$ cat config.mk
export PLATFORM = asap7
export DESIGN_NAME = ps2_scancode_sequencer_flat
export DESIGN_NICKNAME = d
export VERILOG_FILES = /design/src/rtl/ps2_pkg.sv /design/src/rtl/ps2_scancode_sequencer_if.sv /design/src/rtl/ps2_evt_fifo.sv /design/src/rtl/ps2_scancode_sequencer.sv /design/src/flat_wrapper.sv
export SDC_FILE = /design/constraint.sdc
export NUM_CORES = 1
export LEC_CHECK = 0
export ABC_AREA = 1
export BUFFER_PORTS_ARGS = -buffer_cell BUFx4_ASAP7_75t_R
export CAP_MARGIN = 15
export CORE_UTILIZATION = 31
export CORNER = WC
export CTS_CLUSTER_SIZE = 14
export DETAILED_ROUTE_END_ITERATION = 7
export GPL_ROUTABILITY_DRIVEN = 0
export PLACE_DENSITY = 0.49
export SLEW_MARGIN = 30
export SYNTH_ARGS = -nofsm -noshare
export SYNTH_HDL_FRONTEND = slang
export SYNTH_SLANG_ARGS = --single-unit
$ cat constraint.sdc
# times in ps, capacitances in fF
create_clock -name clk -period 1150 [get_ports clk]
set_input_delay 115 -clock clk [delete_from_list [all_inputs] [get_ports clk]]
set_output_delay 115 -clock clk [all_outputs]
set_load 2 [all_outputs]
$ cat src/rtl/ps2_pkg.sv
// Shared types and byte constants for the PS/2 scan-code sequencer.
// The event's break flag is called "rel" because "release" is a reserved word.
package ps2_pkg;

  typedef enum logic [1:0] {
    ST_IDLE    = 2'd0,
    ST_EXT     = 2'd1,
    ST_BRK     = 2'd2,
    ST_EXT_BRK = 2'd3
  } dec_state_t;

  typedef struct packed {
    logic [7:0] code;
    logic       ext;
    logic       rel;
  } key_evt_t;

  localparam logic [7:0] CODE_E0     = 8'hE0;
  localparam logic [7:0] CODE_F0     = 8'hF0;
  localparam logic [7:0] CODE_ACK    = 8'hFA;
  localparam logic [7:0] CODE_BAT    = 8'hAA;
  localparam logic [7:0] CODE_LSHIFT = 8'h12;
  localparam logic [7:0] CODE_RSHIFT = 8'h59;
  localparam logic [7:0] CODE_CAPS   = 8'h58;

  // Keyboard housekeeping bytes that never become key events.
  function automatic logic is_filler(input logic [7:0] c);
    return (c == CODE_ACK) || (c == CODE_BAT) || (c == 8'h00) || (c == 8'hFF);
  endfunction

  function automatic logic is_prefix(input logic [7:0] c);
    return (c == CODE_E0) || (c == CODE_F0);
  endfunction

endpackage

$ cat src/rtl/ps2_scancode_sequencer_if.sv
// Byte-in / key-event-out bundle of the scan-code sequencer.
interface ps2_scancode_sequencer_if;
  logic [7:0] code;
  logic       code_valid;
  logic       code_error;
  logic [7:0] evt_code;
  logic       evt_ext;
  logic       evt_release;
  logic       evt_valid;
  logic       evt_ready;

  modport master (
    output code, code_valid, code_error, evt_ready,
    input  evt_code, evt_ext, evt_release, evt_valid
  );

  modport slave (
    input  code, code_valid, code_error, evt_ready,
    output evt_code, evt_ext, evt_release, evt_valid
  );
endinterface

$ cat src/rtl/ps2_evt_fifo.sv
// Show-ahead key-event FIFO; a push into a full FIFO is dropped unless a pop
// happens in the same cycle, and the drop is reported so the caller can flag it.
module ps2_evt_fifo
  import ps2_pkg::*;
#(
  parameter int DEPTH = 4
) (
  input  logic     clk,
  input  logic     rst_n,
  input  logic     push,
  input  key_evt_t push_evt,
  output logic     drop,
  output key_evt_t head,
  output logic     head_valid,
  input  logic     head_ready
);

  localparam int AW = $clog2(DEPTH);

  key_evt_t      mem [DEPTH];
  logic [AW:0]   wr_ptr;
  logic [AW:0]   rd_ptr;
  logic          empty;
  logic          full;
  logic          do_pop;
  logic          do_push;

  assign empty   = (wr_ptr == rd_ptr);
  assign full    = (wr_ptr[AW] != rd_ptr[AW]) && (wr_ptr[AW-1:0] == rd_ptr[AW-1:0]);
  assign do_pop  = head_ready && !empty;
  assign do_push = push && (!full || do_pop);
  assign drop    = push && full && !do_pop;

  always_ff @(posedge clk or negedge rst_n) begin
    if (!rst_n) begin
      wr_ptr <= '0;
      rd_ptr <= '0;
    end else begin
      if (do_push) wr_ptr <= wr_ptr + 1'b1;
      if (do_pop)  rd_ptr <= rd_ptr + 1'b1;
    end
  end

  always_ff @(posedge clk) begin
    if (do_push) mem[wr_ptr[AW-1:0]] <= push_evt;
  end

  // Head reads as zero while empty so the outputs are defined out of reset.
  assign head_valid = !empty;
  assign head       = empty ? '0 : mem[rd_ptr[AW-1:0]];

endmodule

$ cat src/rtl/ps2_scancode_sequencer.sv
// Decodes PS/2 prefix sequences into key events, tracks shift/caps state
// and queues events for a valid/ready consumer.
//
// state      | meaning
// -----------+-------------------------------------------
// ST_IDLE    | no prefix pending
// ST_EXT     | E0 seen, waiting for key byte or F0
// ST_BRK     | F0 seen, waiting for key byte
// ST_EXT_BRK | E0 F0 seen, waiting for key byte
module ps2_scancode_sequencer
  import ps2_pkg::*;
#(
  parameter int FIFO_DEPTH  = 4,
  parameter int TIMEOUT_CYC = 50000
) (
  input  logic                      clk,
  input  logic                      rst_n,
  ps2_scancode_sequencer_if.slave   bus,
  input  logic                      overflow_clr,
  output logic                      shift_held,
  output logic                      caps_lock,
  output logic                      overflow,
  output logic [7:0]                err_count
);

  localparam int             TW       = $clog2(TIMEOUT_CYC + 1);
  localparam logic [TW-1:0]  TMO_LAST = TW'(TIMEOUT_CYC - 1);

  dec_state_t    state;
  dec_state_t    state_nxt;
  logic [TW-1:0] tmo_cnt;
  logic          tmo_hit;
  logic          byte_ok;
  logic          code_err;
  logic          push;
  key_evt_t      push_evt;
  logic          fifo_drop;
  key_evt_t      head;
  logic          lshift;
  logic          rshift;
  logic          caps_armed;

  assign byte_ok  = bus.code_valid && !bus.code_error;
  assign code_err = bus.code_valid && bus.code_error;
  assign tmo_hit  = (state != ST_IDLE) && !bus.code_valid && (tmo_cnt == TMO_LAST);

  always_ff @(posedge clk or negedge rst_n) begin
    if (!rst_n) state <= ST_IDLE;
    else        state <= state_nxt;
  end

  always_comb begin
    state_nxt = state;
    if (code_err || tmo_hit) begin
      state_nxt = ST_IDLE;
    end else if (byte_ok) begin
      case (state)
        ST_IDLE: begin
          if (bus.code == CODE_E0)      state_nxt = ST_EXT;
          else if (bus.code == CODE_F0) state_nxt = ST_BRK;
        end
        ST_EXT: begin
          if (bus.code == CODE_F0)      state_nxt = ST_EXT_BRK;
          else if (bus.code != CODE_E0) state_nxt = ST_IDLE;
        end
        default: state_nxt = ST_IDLE;
      endcase
    end
  end

  always_comb begin
    push         = 1'b0;
    push_evt     = '0;
    push_evt.code = bus.code;
    if (byte_ok) begin
      case (state)
        ST_IDLE: push = !is_prefix(bus.code) && !is_filler(bus.code);
        ST_EXT: begin
          push         = !is_prefix(bus.code);
          push_evt.ext = 1'b1;
        end
        ST_BRK: begin
          push         = !is_prefix(bus.code);
          push_evt.rel = 1'b1;
        end
        default: begin
          push         = !is_prefix(bus.code);
          push_evt.ext = 1'b1;
          push_evt.rel = 1'b1;
        end
      endcase
    end
  end

  // Up-counter measuring silence after a prefix byte.
  always_ff @(posedge clk or negedge rst_n) begin
    if (!rst_n)                                             tmo_cnt <= '0;
    else if (state == ST_IDLE || bus.code_valid || tmo_hit) tmo_cnt <= '0;
    else                                                    tmo_cnt <= tmo_cnt + 1'b1;
  end

  // caps_armed remembers that the last caps event was a break, so held-key repeats don't toggle.
  always_ff @(posedge clk or negedge rst_n) begin
    if (!rst_n) begin
      lshift     <= 1'b0;
      rshift     <= 1'b0;
      caps_lock  <= 1'b0;
      caps_armed <= 1'b1;
    end else if (push && !push_evt.ext) begin
      case (push_evt.code)
        CODE_LSHIFT: lshift <= !push_evt.rel;
        CODE_RSHIFT: rshift <= !push_evt.rel;
        CODE_CAPS: begin
          if (push_evt.rel) begin
            caps_armed <= 1'b1;
          end else begin
            if (caps_armed) caps_lock <= !caps_lock;
            caps_armed <= 1'b0;
          end
        end
        default: ;
      endcase
    end
  end

  assign shift_held = lshift || rshift;

  always_ff @(posedge clk or negedge rst_n) begin
    if (!rst_n)            overflow <= 1'b0;
    else if (fifo_drop)    overflow <= 1'b1;
    else if (overflow_clr) overflow <= 1'b0;
  end

  always_ff @(posedge clk or negedge rst_n) begin
    if (!rst_n)                              err_count <= '0;
    else if (code_err && err_count != 8'hFF) err_count <= err_count + 8'd1;
  end

  ps2_evt_fifo #(
    .DEPTH (FIFO_DEPTH)
  ) u_fifo (
    .clk        (clk),
    .rst_n      (rst_n),
    .push       (push),
    .push_evt   (push_evt),
    .drop       (fifo_drop),
    .head       (head),
    .head_valid (bus.evt_valid),
    .head_ready (bus.evt_ready)
  );

  assign bus.evt_code    = head.code;
  assign bus.evt_ext     = head.ext;
  assign bus.evt_release = head.rel;

endmodule

$ cat src/flat_wrapper.sv
// flat-port wrapper written by rule: the top's interface ports become plain ports
module ps2_scancode_sequencer_flat import ps2_pkg::*;
#(
  parameter int FIFO_DEPTH  = 4,
  parameter int TIMEOUT_CYC = 50000
)
  (clk, rst_n, overflow_clr, shift_held, caps_lock, overflow, err_count, bus_code, bus_code_valid, bus_code_error, bus_evt_ready, bus_evt_code, bus_evt_ext, bus_evt_release, bus_evt_valid);
  ps2_scancode_sequencer_if bus_i ();
  input  logic clk;
  input  logic rst_n;
  input  logic overflow_clr;
  output logic shift_held;
  output logic caps_lock;
  output logic overflow;
  output logic [7:0] err_count;
  input wire logic [$bits(bus_i.code)-1:0] bus_code;
  input wire logic [$bits(bus_i.code_valid)-1:0] bus_code_valid;
  input wire logic [$bits(bus_i.code_error)-1:0] bus_code_error;
  input wire logic [$bits(bus_i.evt_ready)-1:0] bus_evt_ready;
  output wire logic [$bits(bus_i.evt_code)-1:0] bus_evt_code;
  output wire logic [$bits(bus_i.evt_ext)-1:0] bus_evt_ext;
  output wire logic [$bits(bus_i.evt_release)-1:0] bus_evt_release;
  output wire logic [$bits(bus_i.evt_valid)-1:0] bus_evt_valid;
  assign bus_i.code = bus_code;
  assign bus_i.code_valid = bus_code_valid;
  assign bus_i.code_error = bus_code_error;
  assign bus_i.evt_ready = bus_evt_ready;
  assign bus_evt_code = bus_i.evt_code;
  assign bus_evt_ext = bus_i.evt_ext;
  assign bus_evt_release = bus_i.evt_release;
  assign bus_evt_valid = bus_i.evt_valid;
  ps2_scancode_sequencer #(.FIFO_DEPTH(FIFO_DEPTH), .TIMEOUT_CYC(TIMEOUT_CYC)) u_core (.clk(clk), .rst_n(rst_n), .bus(bus_i), .overflow_clr(overflow_clr), .shift_held(shift_held), .caps_lock(caps_lock), .overflow(overflow), .err_count(err_count));
endmodule
**Word-level counts from Yosys, hierarchy flattened**

Memory sizes are Yosys's and may differ from the RTL's.
Index checks and enable logic that the tools add are counted.

- Logic and storage cells: 96
- RAM bits: 40
- Input bits: 14
- Output and inout port bits: 22
- Memories: 1
- Flip-flop bits (word level): 37

- Reduce and logical (&&, ||, !) cells: 43
- Muxes and demuxes: 19
- Equal/unequal tests: 18
- Bitwise operators: 1
- Add/subtract/negate cells: 4

Memories:

| memory | words | bits a word | read ports | clocked after memory_dff | write ports | RTL line | source |
|---|---|---|---|---|---|---|---|
| u_core.u_fifo.mem | 4 | 10 | 1 | 0 | 1 | ps2_evt_fifo.sv:20 | `key_evt_t mem [DEPTH];` |

Operators with widths:

| cell | number |
|---|---|
| $eq A8 B8 Y1 const B | 5 |
| $add A16 B1 Y16 const B | 1 |
| $eq A16 B16 Y1 const B | 1 |
| $eq A8 B7 Y1 const B | 2 |
| $mux W16 | 1 |
| $ne A8 B8 Y1 const B | 2 |
| $mux W2 | 7 |
| $logic_and A1 B1 Y1 | 12 |
| $logic_not A1 Y1 | 10 |
| $mux W10 | 1 |
| $logic_or A1 B1 Y1 | 9 |
| $mux W1 | 9 |
| $add A8 B1 Y8 const B | 1 |
| $eq A8 B5 Y1 const B | 1 |
| $logic_not A8 Y1 | 1 |
| $ne A4 B1 Y1 const B | 2 |
| $add A3 B1 Y3 const B | 2 |
| $reduce_and A2 Y1 | 3 |
| $reduce_bool A2 Y1 | 3 |
| $pmux W2 S2 | 1 |
| $reduce_and A4 Y1 | 1 |
| $reduce_or A2 Y1 | 2 |
| $eq A3 B3 Y1 | 1 |
| $reduce_and A3 Y1 | 1 |
| other kinds (6) | 6 |

**Longest topological paths before layout**

- Depth after elaboration: 11
- Mapped depth: 12
- Gate-level depth less buffers: 10

**Cells and area by module**

A second synthesis with hierarchy kept.

- Cell total of the unflattened synthesis: 556
- Area total of the unflattened synthesis: 78.572 um2

By module, submodules not included:

| module | cells an instance | sequential area each (um2) | area each (um2) | times used |
|---|---|---|---|---|
| ps2_evt_fifo | 327 | 13.938 | 49.514 | 1 |
| ps2_scancode_sequencer | 229 | 11.751 | 29.058 | 1 |

**Worst setup path before layout**

OpenSTA, ideal clock, no wires.

- Path type: input -> register
- Start: in bus_code[2]
- End: reg u_core.u_fifo.wr_ptr[1]
- Required time: 1116.8 ps
- Setup slack: 688.5 ps
- Data arrival time: 428.3 ps
- Cell stages on the path: 10
- Setup time: 33.2 ps
- Path buffers: 2
- Cells stage by stage: BUFx6f > NOR2x1 > AND2x2 > AND2x2 > NOR2x2 > NAND3x2 > INVx4 > NAND2x2 > BUFx12f > AND2x4

- Longest elaborated chain between the ends: 9
- Elaborated cells between the ends (all ways): 16
- Those cells by class: eq/ne: 5; mux: 2; reduce/logical: 9

RTL lines:

| element | RTL line | source |
|---|---|---|
| start, declared | flat_wrapper.sv:16 | `input wire logic [$bits(bus_i.code)-1:0] bus_code;` |
| $eq A8 B8 Y1 | ps2_pkg.sv:28 | `return (c == CODE_ACK) \|\| (c == CODE_BAT) \|\| (c == 8'h00) \|\| (c == 8'hFF);` |
| $logic_or A1 B1 Y1 (3 in series) | ps2_pkg.sv:28 |  |
| $logic_not A1 Y1 | ps2_scancode_sequencer.sv:77 | `ST_IDLE: push = !is_prefix(bus.code) && !is_filler(bus.code);` |
| $logic_and A1 B1 Y1 | ps2_scancode_sequencer.sv:77 |  |
| $mux W1 (*) | - |  |
| $mux W1 (*) | ps2_scancode_sequencer.sv:75 | `if (byte_ok) begin` |
| $logic_and A1 B1 Y1 (*) | ps2_evt_fifo.sv:31 | `assign do_push = push && (!full \|\| do_pop);` |
| end signal, assigned | ps2_evt_fifo.sv:39 | `if (do_push) wr_ptr <= wr_ptr + 1'b1;` |
| end, declared | ps2_evt_fifo.sv:21 | `logic [AW:0] wr_ptr;` |

Every way passes the cells marked *; elsewhere a longest branch is shown, timed or not.
A chain may end at the register's enable or synchronous reset.

**Final worst setup path**

- Start: reg u_core.u_fifo.rd_ptr[0]
- End: out bus_evt_code[7]

- Longest elaborated chain between the ends: 2
- Elaborated cells between the ends (all ways): 3
- Those cells by class: eq/ne: 1; mux: 1; memory: 1

RTL lines:

| element | RTL line | source |
|---|---|---|
| start, declared | ps2_evt_fifo.sv:22 | `logic [AW:0] rd_ptr;` |
| start signal, assigned | ps2_evt_fifo.sv:40 | `if (do_pop) rd_ptr <= rd_ptr + 1'b1;` |
| $mem_v2 Z4 W10 / $eq A3 B3 Y1 (equally long branches) | - |  |
| $mux W10 (*) | ps2_evt_fifo.sv:50 | `assign head = empty ? '0 : mem[rd_ptr[AW-1:0]];` |
| end, declared | flat_wrapper.sv:20 | `output wire logic [$bits(bus_i.evt_code)-1:0] bus_evt_code;` |

Marked as above.

==> results.py <==
metrics = {
    "run_status": {
        "status": "complete, no violations",
    },
    "clock_tree": {
        "tritoncts": "done",
        "cts-root-buf": "BUFx4",
        "path_clk_slew_ps": 35,
        "clockBufferDepth": 2,
        "insertion_delay_ps": 93,
        "ctsResizeCount": 0,
        "cts_num_sinks": 77,
        "htreeDepth": 3,
        "hold_buffers": 0,
        "cts_buffers": 9,
        "cts_setup_buffers": 0,
    },
    "sta": {
        "drv_slew": 0,
        "maxClockFrequency_mhz": 1356,
        "fin_setup_tns_ps": 0,
        "tightest_slew_ps": 206.3,
        "hold_viol": 0,
        "period_needed_ps": 737.7,
        "final.period_utilization_pct": 64.15,
        "relSlewSlack_pct": 35.52,
        "skew_ps": 7.270,
        "setup_violations": 0,
        "rsz0062_at_grt": "no",
    },
    "routing": {
        "dr.first_iter.drc_count": 73,
        "via_per_inst": 6.087,
        "drt-wirelength-per-cell_um": 1.810,
        "dr_wl_m3_um": 627,
        "wl_m4_um": 66,
        "ant_nets": 0,
        "firstDrtPassIters": 3,
        "vias": 4218,
        "drcViolationCount": 0,
        "drt-m2-wl_um": 530,
        "routed_wl_mm": 1.254,
    },
    "worst_setup_path": {
        "cp.required_ps": 1035,
        "cp.arrival_ps": 623,
        "start_kind": "flip-flop",
        "slowest_stage": "DFFASRHQNx1",
        "slowest_delay_ps": 174,
        "crit_chain": "INVx1 -> NOR2x1 -> AO22x1 -> OA21x2 -> BUFx4",
        "crit_type": "flip-flop to primary output",
        "cp.buffers_inverters": 2,
        "end_kind": "primary output",
        "crit_family": "flip-flops",
        "crit_fanout": 16,
    },
    "placement": {
        "dp_hpwl_um": 949.6,
        "io_buffers": 35,
        "place_inst": 677,
    },
    "power": {
        "power.density_mw_per_mm2": 3777,
        "vdd_ir_drop_max_uv": 1051,
        "leakagePower_nw": 787.6,
    },
    "run": {
        "drv_cap": 0,
    },
    "synth": {
        "seq_area_frac_synth_pct": 37.24,
        "synth_cells": 521,
        "syn_area_um2": 68.98,
        "synth_warnings": 1,
        "synth_cell_types": 35,
        "synth_top_cell_by_area": "DFFASRHQNx1",
        "ys_top_cells_by_area": "DFFASRHQNx1, DFFHQNx1, OAI21x1",
        "yosys.area.top_type_share_pct": 20.33,
        "avgSynthCellArea_um2": 0.1324,
        "postSynthRegisterBits": 77,
    },
    "finish": {
        "fillerInstances": 1034,
        "fin_nets": 596,
        "area.sequential_um2": 25.69,
        "layout.cells.non_filler": 693,
        "area_delta_synth_final_pct": 11.12,
        "antenna_cells": 0,
        "drive_above_1_share_pct": 26.32,
        "multi_input_area_um2": 35.41,
    },
    "grt": {
        "m4_usage_pct": 1.835,
        "m2_usage_pct": 12.63,
        "grtUsagem3_pct": 11.14,
        "grt_pass1_vias": 4005,
        "grt_max_degree": 38,
        "track_usage_pct": 5.556,
        "top_usage_layer": "M2",
        "grt_first_pass_wirelength_mm": 1.997,
        "grt_overflow": 0,
    },
    "floorplan": {
        "chipHeight_um": 16.92,
        "start_util_pct": 31.86,
        "die_area_um2": 286.2,
        "die_x_um": 16.92,
        "core_um2": 216.5,
        "num_rows": 54,
        "pin_count": 36,
    },
    "hold_path": {
        "hp-class": "input port to flip-flop",
    },
}
-- flip-flops by register name, indices dropped and copies added, names as in the netlist --
register and count:
u_core.tmo_cnt 16, u_core.caps_armed 1, u_core.err_count 8, u_core.lshift 1, u_core.u_fifo.wr_ptr 3, u_core.rshift 1, u_core.u_fifo.rd_ptr 3, u_core.caps_lock 1
u_core.overflow 1, u_core.u_fifo.mem 40, u_core.state 2
-- kinds of logic after synthesis --
family,Yosys count,share of synthesized area (%)
AO/OA/AOI/OAI,117,19.02
XOR/XNOR,12,2.832
buffers and inverters,126,11.35
flip-flops,77,37.24
other,1,0.06341
AND/OR/NAND/NOR,188,29.49
-- worst reg2reg max path, stage delays in order, from the launching register on --
cell,delay [ps]
DFFASRHQNx1,176
XNOR2x1,74
NAND2x1,21
OR3x2,69
NAND3x1,108
BUFx2,102
OAI21x1,34
NAND2x2,27
-- final timing paths --
kind,from,end,slack (ps),depth (start not counted)
max in group asynchronous,rst_n,u_core.caps_armed$_DFFE_PN1P_,1033,1
hold reg to reg,u_core.err_count[3]$_DFFE_PN0P_,u_core.err_count[3]$_DFFE_PN0P_,83,1
setup / recovery,u_core.u_fifo.rd_ptr[0]$_DFFE_PN0P_,bus_evt_code[7],412,5
hold / removal,overflow_clr,u_core.overflow$_DFFE_PN0P_,37,2
setup reg to reg,u_core.u_fifo.rd_ptr[0]$_DFFE_PN0P_,u_core.u_fifo.mem[2][8]$_DFFE_PP_,519,7
min in group asynchronous,rst_n,u_core.err_count[0]$_DFFE_PN0P_,44,1
-- cell usage in the layout, fill, tap and decap left out, types with 4 or more instances in the layout --
cell,instances
BUFx6f,5
TIEHIx1,37
AOI21x1,9
DFFHQNx1,40
OAI21x1,54
INVx2,8
AND4x1,4
BUFx2,5
OR3x1,4
INVx1,87
OA21x2,32
NOR2x1,35
AND2x2,12
XOR2x2,9
AND3x1,20
DFFASRHQNx1,37
NOR2x2,4
NAND2x1,53
AO22x1,10
NAND3x1,25
BUFx4,44
NAND2x2,24
AO21x1,9
-- report_power, final --
| part | leakage [nW] | switching, mW | internal (mW) |
|---|---|---|---|
| logic | 560 | 0.0753 | 0.0689 |
| clock network | 32.2 | 0.0207 | 0.0227 |
| registers | 195 | 0.0134 | 0.0878 |
| total | 788 | 0.109 | 0.179 |
-- cell type report --
class                      instances  share of cell area, %
multi-input combinational        317                  46.21
sequential                        77                  33.52
timing repair buffer              44                  5.992
inverter                          96                  5.726
tap                              108                  4.109
clock buffer                      13                  2.283
tie                               37                  2.111
clock inverter                     1                0.05707
-- metrics by stage --
stage                     hold slack (ps)  setup slack (ps)  instance area [µm²]  power (mW)  util (%)
after floorplan                     72.16             688.5                70.55      0.2202         -
after global placement              85.29             515.7                74.12      0.2476     34.24
after detailed placement            85.92             506.1                74.56      0.2494     34.44
after CTS                           33.24             400.4                76.36      0.2918     35.27
after global routing                28.99             376.5                76.65      0.3019     35.40
final                               37.49             412.3                76.65      0.2895     35.40
-- metal layers --
metal / vias up / part of all wire (%)
M7: - / 0
M6: 0 / 0
M5: 0 / 2.4
M4: 24 / 5.3
M3: 117 / 50
M2: 2363 / 42
M1: 1714 / -
-- synthesized netlist by cell type (all sizes together) --
cell type,number
AND2,14
AND3,20
AND4,4
AO21,9
AO22,10
AOI21,9
AOI22,1
BUF,30
DFFASRHQN,37
DFFHQN,40
INV,96
NAND2,77
NAND3,26
NOR2,39
OA21,32
OA211,1
OAI21,54
OAI22,1
OR3,5
OR4,3
TIEHI,1
XNOR2,3
XOR2,9
Note: power is estimated with default switching activity, not from simulation.
